==> config.mk <==
export PLATFORM = asap7
export DESIGN_NAME = mat_rd_arbiter
export DESIGN_NICKNAME = d
export VERILOG_FILES = /design/src/rtl/mat_rd_arbiter.sv
export SDC_FILE = /design/constraint.sdc
export NUM_CORES = 1
export LEC_CHECK = 0
export BUFFER_PORTS_ARGS = -buffer_cell BUFx4_ASAP7_75t_R
export CAP_MARGIN = 20
export CORE_MARGIN = 2
export CORE_UTILIZATION = 60
export CORNER = WC
export DETAILED_ROUTE_END_ITERATION = 12
export HOLD_SLACK_MARGIN = 10.0
export PLACE_DENSITY = 0.84
export RECOVER_POWER = 100
export SLEW_MARGIN = 5
export SYNTH_ARGS = -nofsm -noshare
export SYNTH_HDL_FRONTEND = slang
export SYNTH_SLANG_ARGS = --single-unit
==> constraint.sdc <==
# times in ps, capacitances in fF
create_clock -name clk -period 780 [get_ports clk]
set_input_delay 39 -clock clk [delete_from_list [all_inputs] [get_ports clk]]
set_output_delay 39 -clock clk [all_outputs]
set_load 2 [all_outputs]
==> src/rtl/mat_rd_arbiter.sv <==
// Round-robin arbiter sharing one matrix-storage read port among NUM_REQ engines; one read in flight.
// Optional WAIT abort is enabled by defining ARB_TIMEOUT_EN (otherwise WAIT is unbounded).
module mat_rd_arbiter #(
  parameter int NUM_REQ     = 4,
  parameter int DIM_WIDTH   = 3,
  parameter int DATA_WIDTH  = 8,
  parameter int ID_WIDTH    = 2,
  parameter int TIMEOUT_CYC = 15
) (
  input  logic                         clk,
  input  logic                         rst_n,
  input  logic [NUM_REQ-1:0]           req_rd_en,
  input  logic [NUM_REQ-1:0]           req_slot,
  input  logic [NUM_REQ*DIM_WIDTH-1:0] req_row,
  input  logic [NUM_REQ*DIM_WIDTH-1:0] req_col,
  output logic [NUM_REQ-1:0]           req_elem_valid,
  output logic [DATA_WIDTH-1:0]        req_elem,
  output logic                         mem_rd_en,
  output logic                         mem_slot_idx,
  output logic [DIM_WIDTH-1:0]         mem_row_idx,
  output logic [DIM_WIDTH-1:0]         mem_col_idx,
  input  logic [DATA_WIDTH-1:0]        mem_rd_elem,
  input  logic                         mem_rd_valid,
  output logic                         busy,
  output logic [ID_WIDTH-1:0]          grant_id,
  output logic                         proto_err,
  output logic                         err_timeout
);

  typedef enum logic [1:0] {S_IDLE, S_ISSUE, S_WAIT} state_t;

  if (NUM_REQ < 2 || NUM_REQ > 8 || ID_WIDTH != $clog2(NUM_REQ) || TIMEOUT_CYC < 1) begin : g_param_check
    $error("mat_rd_arbiter: unsupported parameter combination");
  end

  state_t                 state_q, state_d;
  logic [NUM_REQ-1:0]     pending_q, pending_d;
  logic [NUM_REQ-1:0]     slot_q, slot_d;
  logic [DIM_WIDTH-1:0]   row_q [NUM_REQ];
  logic [DIM_WIDTH-1:0]   row_d [NUM_REQ];
  logic [DIM_WIDTH-1:0]   col_q [NUM_REQ];
  logic [DIM_WIDTH-1:0]   col_d [NUM_REQ];
  logic [ID_WIDTH-1:0]    last_grant_q, last_grant_d;
  logic [ID_WIDTH-1:0]    grant_id_q, grant_id_d;
  logic                   busy_q, busy_d;
  logic                   mem_rd_en_q, mem_rd_en_d;
  logic                   mem_slot_q, mem_slot_d;
  logic [DIM_WIDTH-1:0]   mem_row_q, mem_row_d;
  logic [DIM_WIDTH-1:0]   mem_col_q, mem_col_d;
  logic [DATA_WIDTH-1:0]  req_elem_q, req_elem_d;
  logic [NUM_REQ-1:0]     req_elem_valid_q, req_elem_valid_d;
  logic                   proto_err_q, proto_err_d;
  logic [ID_WIDTH-1:0]    cand;
  logic                   found;
  logic                   done;

`ifdef ARB_TIMEOUT_EN
  localparam int CNT_W = $clog2(TIMEOUT_CYC + 1);
  localparam logic [CNT_W-1:0] TMO_LAST = CNT_W'(TIMEOUT_CYC - 1);
  logic [CNT_W-1:0] tmo_cnt_q, tmo_cnt_d;
  logic             err_timeout_q, err_timeout_d;
`endif

  always_comb begin
    state_d          = state_q;
    pending_d        = pending_q;
    slot_d           = slot_q;
    row_d            = row_q;
    col_d            = col_q;
    last_grant_d     = last_grant_q;
    grant_id_d       = grant_id_q;
    busy_d           = busy_q;
    mem_rd_en_d      = 1'b0;
    mem_slot_d       = mem_slot_q;
    mem_row_d        = mem_row_q;
    mem_col_d        = mem_col_q;
    req_elem_d       = req_elem_q;
    req_elem_valid_d = '0;
    proto_err_d      = 1'b0;
    cand             = '0;
    found            = 1'b0;
    done             = 1'b0;
`ifdef ARB_TIMEOUT_EN
    tmo_cnt_d        = tmo_cnt_q;
    err_timeout_d    = 1'b0;
`endif
    case (state_q)
      S_IDLE: begin
        if (|pending_q) begin
          // Scan upward from the engine after the last grantee, wrapping.
          for (int i = 1; i <= NUM_REQ; i++) begin
            cand = ID_WIDTH'((int'(last_grant_q) + i) % NUM_REQ);
            if (!found && pending_q[cand]) begin
              found      = 1'b1;
              grant_id_d = cand;
            end
          end
          mem_rd_en_d = 1'b1;
          mem_slot_d  = slot_q[grant_id_d];
          mem_row_d   = row_q[grant_id_d];
          mem_col_d   = col_q[grant_id_d];
          state_d     = S_ISSUE;
        end
      end
      S_ISSUE: begin
        busy_d  = 1'b1;
        state_d = S_WAIT;
`ifdef ARB_TIMEOUT_EN
        tmo_cnt_d = '0;
`endif
      end
      S_WAIT: begin
        if (mem_rd_valid) begin
          req_elem_d = mem_rd_elem;
          done       = 1'b1;
        end
`ifdef ARB_TIMEOUT_EN
        else if (tmo_cnt_q == TMO_LAST) begin
          req_elem_d    = '0;
          err_timeout_d = 1'b1;
          done          = 1'b1;
        end else begin
          tmo_cnt_d = tmo_cnt_q + 1'b1;
        end
`endif
        if (done) begin
          req_elem_valid_d[grant_id_q] = 1'b1;
          last_grant_d                 = grant_id_q;
          busy_d                       = 1'b0;
          state_d                      = S_IDLE;
        end
      end
      default: state_d = S_IDLE;
    endcase

    if (done) pending_d[grant_id_q] = 1'b0;
    // A request landing on the same edge its predecessor retires is accepted, not an overrun.
    for (int k = 0; k < NUM_REQ; k++) begin
      if (req_rd_en[k]) begin
        if (pending_q[k] && !(done && grant_id_q == ID_WIDTH'(k))) begin
          proto_err_d = 1'b1;
        end else begin
          pending_d[k] = 1'b1;
          slot_d[k]    = req_slot[k];
          row_d[k]     = req_row[k*DIM_WIDTH +: DIM_WIDTH];
          col_d[k]     = req_col[k*DIM_WIDTH +: DIM_WIDTH];
        end
      end
    end
  end

  always_ff @(posedge clk or negedge rst_n) begin
    if (!rst_n) begin
      state_q          <= S_IDLE;
      pending_q        <= '0;
      slot_q           <= '0;
      for (int k = 0; k < NUM_REQ; k++) begin
        row_q[k] <= '0;
        col_q[k] <= '0;
      end
      last_grant_q     <= ID_WIDTH'(NUM_REQ - 1);
      grant_id_q       <= '0;
      busy_q           <= 1'b0;
      mem_rd_en_q      <= 1'b0;
      mem_slot_q       <= 1'b0;
      mem_row_q        <= '0;
      mem_col_q        <= '0;
      req_elem_q       <= '0;
      req_elem_valid_q <= '0;
      proto_err_q      <= 1'b0;
    end else begin
      state_q          <= state_d;
      pending_q        <= pending_d;
      slot_q           <= slot_d;
      row_q            <= row_d;
      col_q            <= col_d;
      last_grant_q     <= last_grant_d;
      grant_id_q       <= grant_id_d;
      busy_q           <= busy_d;
      mem_rd_en_q      <= mem_rd_en_d;
      mem_slot_q       <= mem_slot_d;
      mem_row_q        <= mem_row_d;
      mem_col_q        <= mem_col_d;
      req_elem_q       <= req_elem_d;
      req_elem_valid_q <= req_elem_valid_d;
      proto_err_q      <= proto_err_d;
    end
  end

`ifdef ARB_TIMEOUT_EN
  always_ff @(posedge clk or negedge rst_n) begin
    if (!rst_n) begin
      tmo_cnt_q     <= '0;
      err_timeout_q <= 1'b0;
    end else begin
      tmo_cnt_q     <= tmo_cnt_d;
      err_timeout_q <= err_timeout_d;
    end
  end
  assign err_timeout = err_timeout_q;
`else
  assign err_timeout = 1'b0;
`endif

  assign req_elem_valid = req_elem_valid_q;
  assign req_elem       = req_elem_q;
  assign mem_rd_en      = mem_rd_en_q;
  assign mem_slot_idx   = mem_slot_q;
  assign mem_row_idx    = mem_row_q;
  assign mem_col_idx    = mem_col_q;
  assign busy           = busy_q;
  assign grant_id       = grant_id_q;
  assign proto_err      = proto_err_q;

endmodule

==> results by group, run 1 <==
STA
  – Setup tns final: 0 ps
  – Hold Violations, Final: 0
  – Max_slew headroom: between 10% and 20%
  – Min Tclk post-route: roughly 690 ps
  – Final setup violating endpoints: 0
  – Fin crit share: between 80% and 90%
  – Worst setup margin: approximately 89 ps
  – Pin slew with the least headroom to its limit: 263.6 ps
  – Fmax: between 1000 and 1500 MHz
  – RSZ-0062 raised after global routing: false
  – Clock skew: 8.862 ps
  – Pins over their slew limit: 0

Routing
  – Vias/cell: between 6 and 7
  – Total Wirelength: 1.045 mm
  – Detailed-route via count: 3480
  – DRC violations left: 0
  – Drt pass-1 iters: 4
  – Starting DRT DRC Count: 144
  – Routed Antenna Nets: 0
  – WL/cell: between 1.5 and 2 microns

Logic synthesis
  – Main area contributors after synthesis: DFFASRHQNx1 (50%), OA21x2 (11%), NAND2x1 (7.1%)
  – Top-area cell type share of the netlist area: roughly 50%
  – Synth cell types: 32
  – Mapped Area: 45.46 sq um
  – Synth warnings: 1
  – Cell taking the most area after synthesis: DFFASRHQNx1
  – Mean Syn Cell Area: around 0.15 sq um
  – Number of synthesized register bits: 60
  – Sequential area share after synthesis: about half
  – Cells after Synth: ~300

Layout
  – # fillers: between 300 and 400
  – # diodes: 0
  – Layout net count: 527
  – Area of the multi-input gates: roughly 18 sq um
  – Core Util, Final: about 84%
  – Most frequent cells in the layout: BUFx2 (84), BUFx4 (65), DFFASRHQNx1 (60), TIEHIx1 (60), OA21x2 (48)
  – Layout area overhead: 33.52%
  – Share of cells above drive strength 1: a little under half
  – FF/Latch Area: roughly 23 sq um
  – Most common cell after layout, fill and taps aside: BUFx2

Setup path
  – CP Max Fanout: 17
  – Crit Path Category: reg2reg
  – R2r endpoint: mem_col_idx[0]$_DFFE_PN0P_
  – Crit path launch type: flip-flop
  – R2r worst-path depth: 7
  – CP arrival: 751 ps
  – R2r setup slk: 89 ps
  – CP Capture Type: flip-flop
  – R2R Path Start: pending_q[0]$_DFF_PN0_
  – Critical path required time: approximately 840 ps

Clock network
  – CTS root buf: BUFx2
  – Clock tree buffer depth: 2
  – Num Clock Sinks: 60
  – Clock H-tree levels: 3
  – Postcts setup bufs: 0
  – CTS tree: done
  – Num CTS Buffers: 9
  – CTS resizes: 0
  – Reg clk slew, reported paths: about 42 ps
  – Hold-fix buffer count after cts: between 50 and 60
  – Worst-Skew Late Latency: 92 ps

Power and ir drop
  – P_int: ~0.00024 W
  – Part of the power in the clock network: roughly 14%
  – Pwr/cell area: ~6000 nW/um^2
  – Max IR drop VDD: between 1.5 and 2 mV
  – Share of power burned in combinational logic: approximately 48%
  – Switching share of power: a little over a third
  – Leak Pwr: roughly 600 nW
  – Net Sw Power: 0.0001304 W
  – Flop pwr share: approximately two fifths

Die
  – Core Footprint: around 72 sq um
  – I/O pin total: 68
  – # rows: 31
  – Initial Util: 62.86%
  – Die height: between 10 and 15 microns
  – DIE AREA: 161.4 sq um
  – Chip width: 12.70 microns

GRT
  – Total gr overflow: 0
  – First-pass GRT wire length: 1.630 mm
  – Largest net degree at the start of global routing: 40
  – Vias in the first global route: between 3000 and 4000
  – Gr usage total: under 10%

Place
  – Placer Congestion: 0.5875
  – Dpl ws: about 150 ps
  – IO Port Bufs: 66
  – Post-DP HPWL: 696.2 microns

Outcome
  – Status: finished clean

Worst hold path
  – Hold Crit Depth: 3
  – Hold EP: slot_q[3]$_DFFE_PN0P_
  – Hold Path Class: in2reg
  – Hold_sp: req_slot[3]

Job
  – Max-Cap Viols: 0
-- synth_stat cells --
master / n
AND2x2: 7
AND2x4: 1
AND3x1: 8
AND3x4: 1
AND4x2: 1
AO21x1: 11
AO221x1: 3
AO22x1: 2
AO32x1: 1
AOI211x1: 3
AOI21x1: 12
BUFx12f: 3
BUFx2: 13
BUFx5: 1
BUFx6f: 3
BUFx8: 2
DFFASRHQNx1: 60
INVx1: 34
INVx3: 1
INVx5: 1
NAND2x1: 37
NOR2x1: 8
NOR2x2: 1
OA211x2: 3
OA21x2: 48
OA222x2: 6
OA31x2: 1
OAI21x1: 8
OR2x2: 8
OR3x1: 7
TIEHIx1: 1
TIELOx1: 1
-- stage by stage --
stage	area [sq um]	total power, W	hold slack, ps	std cells
5_1_grt	60.70	0.0003789	10.14	549
3_3_place_gp	53.95	0.0003090	85.07	462
4_1_cts	59.62	0.0003645	10.18	533
6_report	60.70	0.0003666	14.52	549
2_1_floorplan	48.04	0.0002844	-3.842	356
3_5_place_dp	53.95	0.0003121	86.89	462
-- registers in the layout, indices dropped and copies added (netlist names), 3 cells and up --
register,count
col_q,12
slot_q,4
pending_q,4
req_elem_valid,4
mem_row_idx,3
row_q,12
req_elem,8
mem_col_idx,3
-- cell type report --
class,count,share of cell area (%)
Multi-Input combinational cell,177,30.10
Sequential cell,60,37.47
Timing Repair Buffer,139,19.82
Tap cell,62,2.979
Clock buffer,14,2.498
Inverter,36,2.738
Tie cell,61,4.396
-- logic make-up after synthesis --
logic type,count (synthesis),share of synthesized area (%)
and+or+nand+nor,79,15.78
other,2,0.1924
buffers and inverters,58,9.461
DFF,60,50.03
AOI/OAI and AO/OA,98,24.53
-- worst max-delay path, cell delays in order, from the launching register on --
cell and delay [ps]:
DFFASRHQNx1 156, AND2x4 62, AO32x1 49, NOR2x1 25, AO221x1 126, NOR2x1 146
AOI21x1 37, OA222x2 57
-- how the worst max path moves through the flow --
stage / start / to / slack (ps) / cells after the start
floorplan: pending_q[0]$_DFF_PN0_ / mem_row_idx[0]$_DFFE_PN0P_ / 295 / 10
global placement: pending_q[0]$_DFF_PN0_ / mem_row_idx[0]$_DFFE_PN0P_ / 161 / 7
detailed placement: pending_q[0]$_DFF_PN0_ / mem_col_idx[2]$_DFFE_PN0P_ / 150 / 7
CTS: pending_q[0]$_DFF_PN0_ / mem_col_idx[0]$_DFFE_PN0P_ / 140 / 7
global route: pending_q[0]$_DFF_PN0_ / mem_row_idx[0]$_DFFE_PN0P_ / 73 / 7
finish: pending_q[0]$_DFF_PN0_ / mem_col_idx[0]$_DFFE_PN0P_ / 89 / 7
-- power by group through the flow --
stage          clock network [W]  logic [W]  registers [W]
2_1_floorplan                  0   0.000149       0.000135
3_3_place_gp                   0   0.000166       0.000143
3_5_place_dp                   0   0.000169       0.000143
4_1_cts                0.0000498   0.000174       0.000141
5_1_grt                0.0000523   0.000183       0.000143
6_report               0.0000499   0.000175       0.000142
-- layer usage --
layer / up-vias / global-route usage (%) / wire [microns]
M7: - / 0 / 0
M6: 0 / 0 / 0
M5: 0 / 2.586 / 51
M4: 51 / 3.398 / 127
M3: 269 / 16.61 / 557
M2: 1864 / 14.88 / 309
M1: 1296 / - / -
Power figures use the tool's default switching activity.
==> run 2, diff against run 1 <==
Settings changed: CORE_MARGIN 2 to 1, CTS_CLUSTER_DIAMETER set to 8.
==> run 2 against run 1 <==
  * The flow now finishes with violations (slew limit)
  * Critical path depth is 1 higher
  * First-iteration DRC count down 36%
  * Register-to-register slack better by 120 ps
  * Combinational power about the same
  * Non-clock buffer count fell by 1
  * Die area is 29% lower
  * Hold slack better by 0.16 ps
  * Clock power fell by 2%
  * Critical path type unchanged
==> results by group, run 2 (synthesis results as in run 1) <==
Power and ir drop
  – Net Sw Power: 0.0001280 W (-1.8%)
  – P_int: 0.0002348 W (-0.37%)
  – Share of power burned in combinational logic: 47.7% (about the same)
  – Leak Pwr: 601.1 nW (-0.24%)
  – Flop pwr share: 38.8% (+0.2 points)
  – Pwr/cell area: 5987 nW/um^2 (-0.88%)
  – Switching share of power: 35.23% (-0.34 points)
  – Part of the power in the clock network: 13.5% (about the same)
  – Max IR drop VDD: 1.943 mV (+12%)

Routing
  – M3 WL post-DR: 481 microns (-14%)
  – Drt pass-1 iters: 4 (unchanged)
  – Detailed-route via count: 3419 (-1.8%)
  – DRC violations left: 0 (unchanged)
  – Total Wirelength: 921 microns (-12%)
  – M2 WL: 291 microns (-5.8%)
  – Starting DRT DRC Count: 92 (-36%)
  – DR WL M4: 101 microns (-20%)
  – Routed Antenna Nets: 0 (unchanged)
  – WL/cell: 1.675 microns (-12%)
  – Vias/cell: 6.216 (-1.9%)

Layout
  – Share of cells above drive strength 1: 47.75% (+0.31 points)
  – Most frequent cells in the layout: BUFx2 (86), BUFx4 (65), DFFASRHQNx1 (60), TIEHIx1 (60), OA21x2 (48)
  – Most common cell after layout, fill and taps aside: BUFx2
  – Layout area overhead: 33.52% (unchanged)
  – # diodes: 0 (unchanged)
  – Non-Filler Cell Area, Final: 60.70 sq um (unchanged)
  – Layout net count: 526 (-0.19%)

STA
  – Setup tns final: 0 ps (unchanged)
  – Fmax: 1760 MHz (+22%)
  – Pins over their slew limit: 60 (+60)
  – Max_slew headroom: -21.25% (-39 points)
  – Min Tclk post-route: 568.1 ps (-122.6 ps)
  – Pin slew with the least headroom to its limit: 388.0 ps (+124.4 ps)
  – RSZ-0062 raised after global routing: false
  – Clock skew: 10.06 ps (+1.197 ps)
  – Final setup violating endpoints: 0 (unchanged)
  – Hold Violations, Final: 0 (unchanged)
  – Fin crit share: 72.84% (-16 points)

Clock network
  – CTS tree: done
  – Num Clock Sinks: 60 (unchanged)
  – CTS resizes: 0 (unchanged)
  – Clock H-tree levels: 3 (unchanged)
  – Num CTS Buffers: 9 (unchanged)
  – Worst-Skew Late Latency: 92 ps (about the same)
  – CTS root buf: BUFx2
  – Reg clk slew, reported paths: 49 ps (+7 ps)
  – Clock tree buffer depth: 2 (unchanged)

Setup path
  – Crit-path slowest cell: DFFASRHQNx1
  – CP top delay family: compound AO/OA/AOI/OAI gates
  – Buf/Inv on CP: 2 (+2)
  – Crit path launch type: flip-flop
  – Worst stage delay on the critical path: 154 ps (-2 ps)
  – Critical path required time: 839 ps (about the same)
  – CP Max Fanout: 16 (-1)
  – CP arrival: 627 ps (-124 ps)
  – CP Capture Type: flip-flop
  – Worst path cell trace: INVx5 -> OA211x2 -> OA21x2 -> AO221x1 -> BUFx2 -> OR3x1 -> OAI21x1 -> OA222x2
  – Crit Path Category: reg2reg

Die
  – Initial Util: 62.86% (unchanged)
  – Core Footprint: 72.32 sq um (unchanged)
  – # rows: 31 (unchanged)
  – DIE AREA: 114.6 sq um (-29%)
  – Die height: 10.70 microns (-16%)
  – I/O pin total: 68 (unchanged)
  – Chip width: 10.70 microns (-16%)

Worst hold path
  – Hold Path Class: in2reg

GRT
  – Vias in the first global route: 3119 (-3.0%)
  – Total gr overflow: 0 (unchanged)
  – Gr usage total: 9.760% (+2.1 points)
  – Largest net degree at the start of global routing: 60 (+50%)
  – First-pass GRT wire length: 1.405 mm (-14%)

Place
  – IO Port Bufs: 66 (unchanged)
  – Placer Congestion: 0.5797 (-1.3%)
  – Area after DPL: 54.02 sq um (+0.14%)
  – Post-DP HPWL: 604.9 microns (-13%)

Job
  – Max-Cap Viols: 0 (unchanged)

Outcome
  – Status: finished, violations left
  – Failing checks: slew limit
-- run 2: what timing repair did --
action                                  4_1_cts  5_1_grt
endpoints found under the setup margin        0        0
endpoints found under the hold margin        97       27
setup buffers                                 0        0
hold buffers                                 44       27
-- run 2: cell type report --
| cell class | instances | area, sq um |
|---|---|---|
| Clock buffer | 16 | 1.531 |
| Tap cell | 62 | 1.808 |
| Timing Repair Buffer | 138 | 11.96 |
| Inverter | 36 | 1.662 |
| Multi-Input combinational cell | 177 | 18.33 |
| Tie cell | 61 | 2.668 |
| Sequential cell | 60 | 22.74 |
| Fill cell | 317 | 11.62 |
-- run 2: metal layers --
layer,GRT usage [%],part of all wire [%],vias to the layer above
M1,-,-,1296
M2,21.10,32,1826
M3,20.04,52,239
M4,2.560,11,58
M5,4.126,5.0,0
M6,0,0,0
M7,0,0,-
-- run 2: path summary, 6_finish.rpt --
kind | from | end | slack [ps] | cells after the start
max in group asynchronous | rst_n | last_grant_q[0]$_DFFE_PN1P_ | 542 | 3
min | req_row[10] | row_q[1]$_DFFE_PN0P_ | 15 | 3
min reg2reg | busy$_DFFE_PN0P_ | busy$_DFFE_PN0P_ | 83 | 1
max reg2reg | pending_q[0]$_DFF_PN0_ | mem_col_idx[0]$_DFFE_PN0P_ | 212 | 8
max | pending_q[0]$_DFF_PN0_ | mem_col_idx[0]$_DFFE_PN0P_ | 212 | 8
min in group asynchronous | rst_n | slot_q[0]$_DFFE_PN0P_ | 77 | 3
-- run 2: power by group through the flow --
stage	Sequential, W	Combinational [W]	Clock (W)
global route	0.000143	0.000182	0.0000518
detailed placement	0.000143	0.000168	0
finish	0.000141	0.000173	0.0000491
floorplan	0.000135	0.000149	0
CTS	0.000141	0.000171	0.0000491
global placement	0.000143	0.000165	0
-- run 2: per-stage QoR --
| step | std cells | total power, W | util, % | worst slack (ps) | hold slack (ps) |
|---|---|---|---|---|---|
| 2_1_floorplan | 356 | 0.0002844 | - | 294.8 | -3.842 |
| 3_3_place_gp | 463 | 0.0003082 | 74.70 | 236.1 | 85.11 |
| 3_5_place_dp | 463 | 0.0003108 | 74.70 | 230.1 | 86.06 |
| 4_1_cts | 523 | 0.0003613 | 81.25 | 216.4 | 10.08 |
| 5_1_grt | 550 | 0.0003759 | 83.93 | 200.8 | 9.789 |
| 6_report | 550 | 0.0003634 | 83.93 | 211.9 | 14.68 |
-- run 2: worst reg2reg max path: stages (launching register included) --
cell and delay, ps:
DFFASRHQNx1 154, INVx5 28, OA211x2 62, OA21x2 38
AO221x1 60, BUFx2 66, OR3x1 63, OAI21x1 14
OA222x2 51
==> run 3, diff against run 2 <==
Settings changed: ABC_AREA set to 1, CORE_UTILIZATION 60 to 51, PLACE_DENSITY 0.84 to 0.76.
Clock period 780 ps to 500 ps, I/O delays scaled along.
==> run 3 against run 2 <==
  * The flow finishes with violations (slew limit, setup timing)
  * Global-route usage is 0.12 points higher
  * Combinational power grew to 2.8 times the previous value
  * Hold slack better by 0.91 ps
  * Sequential power is 48% higher
  * Clock skew is 0.50 ps lower
  * Critical path depth is 5 higher
  * Count of clock-buffer cells in the layout is 2 lower
  * Die area is 24% higher
  * Largest cell class is now multi-input gates
  * Highest routed layer unchanged
==> results by group, run 3 <==
Routing
  – Detailed-route via count: 4015 (+17%)
  – Starting DRT DRC Count: 58 (-37%)
  – Total Wirelength: 1.101 mm (+20%)
  – Vias/cell: 5.887 (-5.3%)
  – WL/cell: 1.614 microns (-3.6%)
  – Drt pass-1 iters: 4 (unchanged)
  – Routed Antenna Nets: 0 (unchanged)
  – DRC violations left: 0 (unchanged)

Logic synthesis
  – Mapped Area: 49.98 sq um (+9.9%)
  – Synth cell types: 30 (-6.3%)
  – Post-synth ARST share: 100.0% (unchanged)
  – Cell taking the most area after synthesis: DFFASRHQNx1
  – Most frequent cell after synthesis: DFFASRHQNx1
  – Number of synthesized register bits: 60 (unchanged)
  – Post-synth top cells: DFFASRHQNx1 (60), NAND2x1 (56), INVx1 (55)
  – Main area contributors after synthesis: DFFASRHQNx1 (46%), NAND2x1 (9.8%), AO21x1 (5.6%)
  – Sequential area share after synthesis: 45.51% (-4.5 points)
  – Compound-Gate Fraction of Synth Area: 18.58% (-6.0 points)
  – Ys flop type: DFFASRHQNx1
  – XOR/XNOR Fraction of Synth Area: 0.6709% (+0.67 points)
  – Largest family of logic cells by synthesized area: simple AND/OR/NAND/NOR gates
  – Cells after Synth: 365 (+23%)
  – Simple-gate portion of the synthesized area: 27.60% (+12 points)
  – Top-area cell type share of the netlist area: 45.51% (-4.5 points)
  – Mean Syn Cell Area: 0.1369 sq um (-11%)
  – Synth warnings: 1 (unchanged)
  – Adder-Cell Fraction of Synth Area: 0% (unchanged)

Clock network
  – Num CTS Buffers: 9 (unchanged)
  – CTS root buf: BUFx2
  – Reg clk slew, reported paths: 48 ps (-2 ps)
  – CTS tree: done
  – Worst-Skew Late Latency: 91 ps (about the same)
  – Num Clock Sinks: 60 (unchanged)
  – Clock H-tree levels: 3 (unchanged)
  – Clock tree buffer depth: 2 (unchanged)

Layout
  – Layout net count: 649 (+23%)
  – Layout area overhead: 44.14%
  – Most common cell after layout, fill and taps aside: BUFx2
  – # diodes: 0 (unchanged)
  – Fin cells: 682 (+24%)
  – Most frequent cells in the layout: BUFx2 (110), BUFx4 (66), DFFASRHQNx1 (60), TIEHIx1 (60), INVx1 (55)
  – Share of cells above drive strength 1: 40.00% (-7.7 points)

STA
  – RSZ-0062 raised after global routing: true
  – Min Tclk post-route: 520.4 ps (-47.77 ps)
  – Setup tns final: -146.1 ps (-146.1 ps)
  – Clock skew: 9.555 ps (-0.5038 ps)
  – Fin crit share: 104.1% (+31 points)
  – Max_slew headroom: -21.18% (+0.072 points)
  – Hold Violations, Final: 0 (unchanged)
  – Fmax: 1922 MHz (+9.2%)
  – Pin slew with the least headroom to its limit: 387.8 ps (-0.2309 ps)
  – Final setup violating endpoints: 9 (+9)
  – Pins over their slew limit: 59 (-1.7%)
  – Worst setup margin: -20.36 ps (-232.2 ps)

GRT
  – Vias in the first global route: 3933 (+26%)
  – Total gr overflow: 0 (unchanged)
  – Gr usage total: 9.878% (+0.12 points)
  – Largest net degree at the start of global routing: 59 (-1.7%)
  – First-pass GRT wire length: 1.768 mm (+26%)

Outcome
  – Failing checks: slew limit, setup timing
  – Status: finished, violations left

Setup path
  – Critical path required time: 561 ps (-278 ps)
  – CP Capture Type: flip-flop
  – R2r setup slk: -20 ps (-232 ps)
  – R2R Path Start: last_grant_q[0]$_DFFE_PN1P_
  – Crit Path Category: reg2reg
  – CP Max Fanout: 8 (-8)
  – CP arrival: 581 ps (-46 ps)
  – Crit path launch type: flip-flop
  – Worst setup endpoint: mem_slot_idx$_DFFE_PN0P_
  – R2r endpoint: mem_slot_idx$_DFFE_PN0P_
  – Setup crit start: last_grant_q[0]$_DFFE_PN1P_
  – R2r worst-path depth: 13 (+5)

Worst hold path
  – Hold Path Class: in2async

Die
  – Initial Util: 52.32% (-11 points)
  – Die height: 11.90 microns (+11%)
  – # rows: 36 (+16%)
  – Chip width: 11.90 microns (+11%)
  – I/O pin total: 68 (unchanged)
  – DIE AREA: 141.6 sq um (+24%)
  – Core Footprint: 95.53 sq um (+32%)

Place
  – IO Port Bufs: 66 (unchanged)
  – Post-DP HPWL: 781.9 microns (+29%)
  – Dpl cells: 587 (+27%)
  – Placer Congestion: 0.5445 (-6.1%)

Power and ir drop
  – Max IR drop VDD: 4.506 mV (+130%)
  – Leak Pwr: 742.1 nW (+23%)
  – Pwr/cell area: 10570 nW/um^2 (+77%)

Job
  – Max-Cap Viols: 0 (unchanged)
run 3: critical path: stages, from the launching register on:
cell and delay [ps]:
DFFASRHQNx1 108, BUFx6f 44, BUFx12f 30, NOR2x2 14, OAI21x1 25, NAND2x2 47
INVx4 25, NOR2x2 22, OAI21x1 30, NAND2x2 44, INVx6 32, NAND2x2 25
AOI21x1 20, OAI21x1 19
run 3: power breakdown:
group / switching [W] / total (W) / internal [W]
logic: 0.000263 / 0.000482 / 0.000219
registers: 0.0000294 / 0.000208 / 0.000179
clock network: 0.0000378 / 0.0000713 / 0.0000335
total: 0.000330 / 0.000762 / 0.000431
run 3: how the worst min path moves through the flow:
stage	from	end	slack, ps
after detailed placement	req_col[4]	col_q[7]$_DFFE_PN0P_	77
final	rst_n	last_grant_q[1]$_DFFE_PN1P_	16
after CTS	req_col[2]	col_q[11]$_DFFE_PN0P_	12
after global placement	req_col[8]	col_q[5]$_DFFE_PN0P_	77
after floorplan	rst_n	last_grant_q[0]$_DFFE_PN1P_	-18
after global routing	req_row[7]	row_q[4]$_DFFE_PN0P_	10
run 3: layout make-up:
| class | instances | area (sq um) |
|---|---|---|
| multi-input cells | 233 | 24.19 |
| fillers | 465 | 23.49 |
| flip-flops and latches | 60 | 22.74 |
| repair buffers | 182 | 16.17 |
| inverters | 59 | 2.770 |
| tie cells | 61 | 2.668 |
| well taps | 72 | 2.100 |
| clock buffers | 14 | 1.327 |
| clock inverters | 1 | 0.07290 |
run 3: per-layer routing:
metal  track usage [%]  wire (microns)  up-vias
M7                   0               0        -
M1                   -               -     1578
M6                   0               0        0
M2               21.65             373     2153
M3               20.77             574      219
M4               2.256              87       65
M5               3.624              65        0
run 3: what timing repair did:
action	CTS	global route
hold buffers	65	9
cloned	1	0
setup buffers	5	0
pin swaps	23	4
endpoints found under the setup margin	8	9
endpoints found under the hold margin	102	9
run 3: cell families after synthesis:
family,after synthesis
XOR/XNOR,2
buffers and inverters,70
flip-flops,60
AND/OR/NAND/NOR,142
other,2
AO/OA/AOI/OAI,89
run 3: per-stage QoR:
step           utilization, %  instance area [sq um]  hold slack (ps)  setup WS, ps  power [W]
2_1_floorplan               -                  52.56           -17.84        -71.51  0.0005271
3_3_place_gp            66.56                  63.58            76.89       -0.1241  0.0006449
3_5_place_dp            66.56                  63.58            77.17        -9.981  0.0006494
4_1_cts                 74.53                  71.19            11.90        -16.41  0.0007522
5_1_grt                 75.41                  72.04            10.37        -41.52  0.0007889
6_report                75.41                  72.04            15.59        -20.36  0.0007616
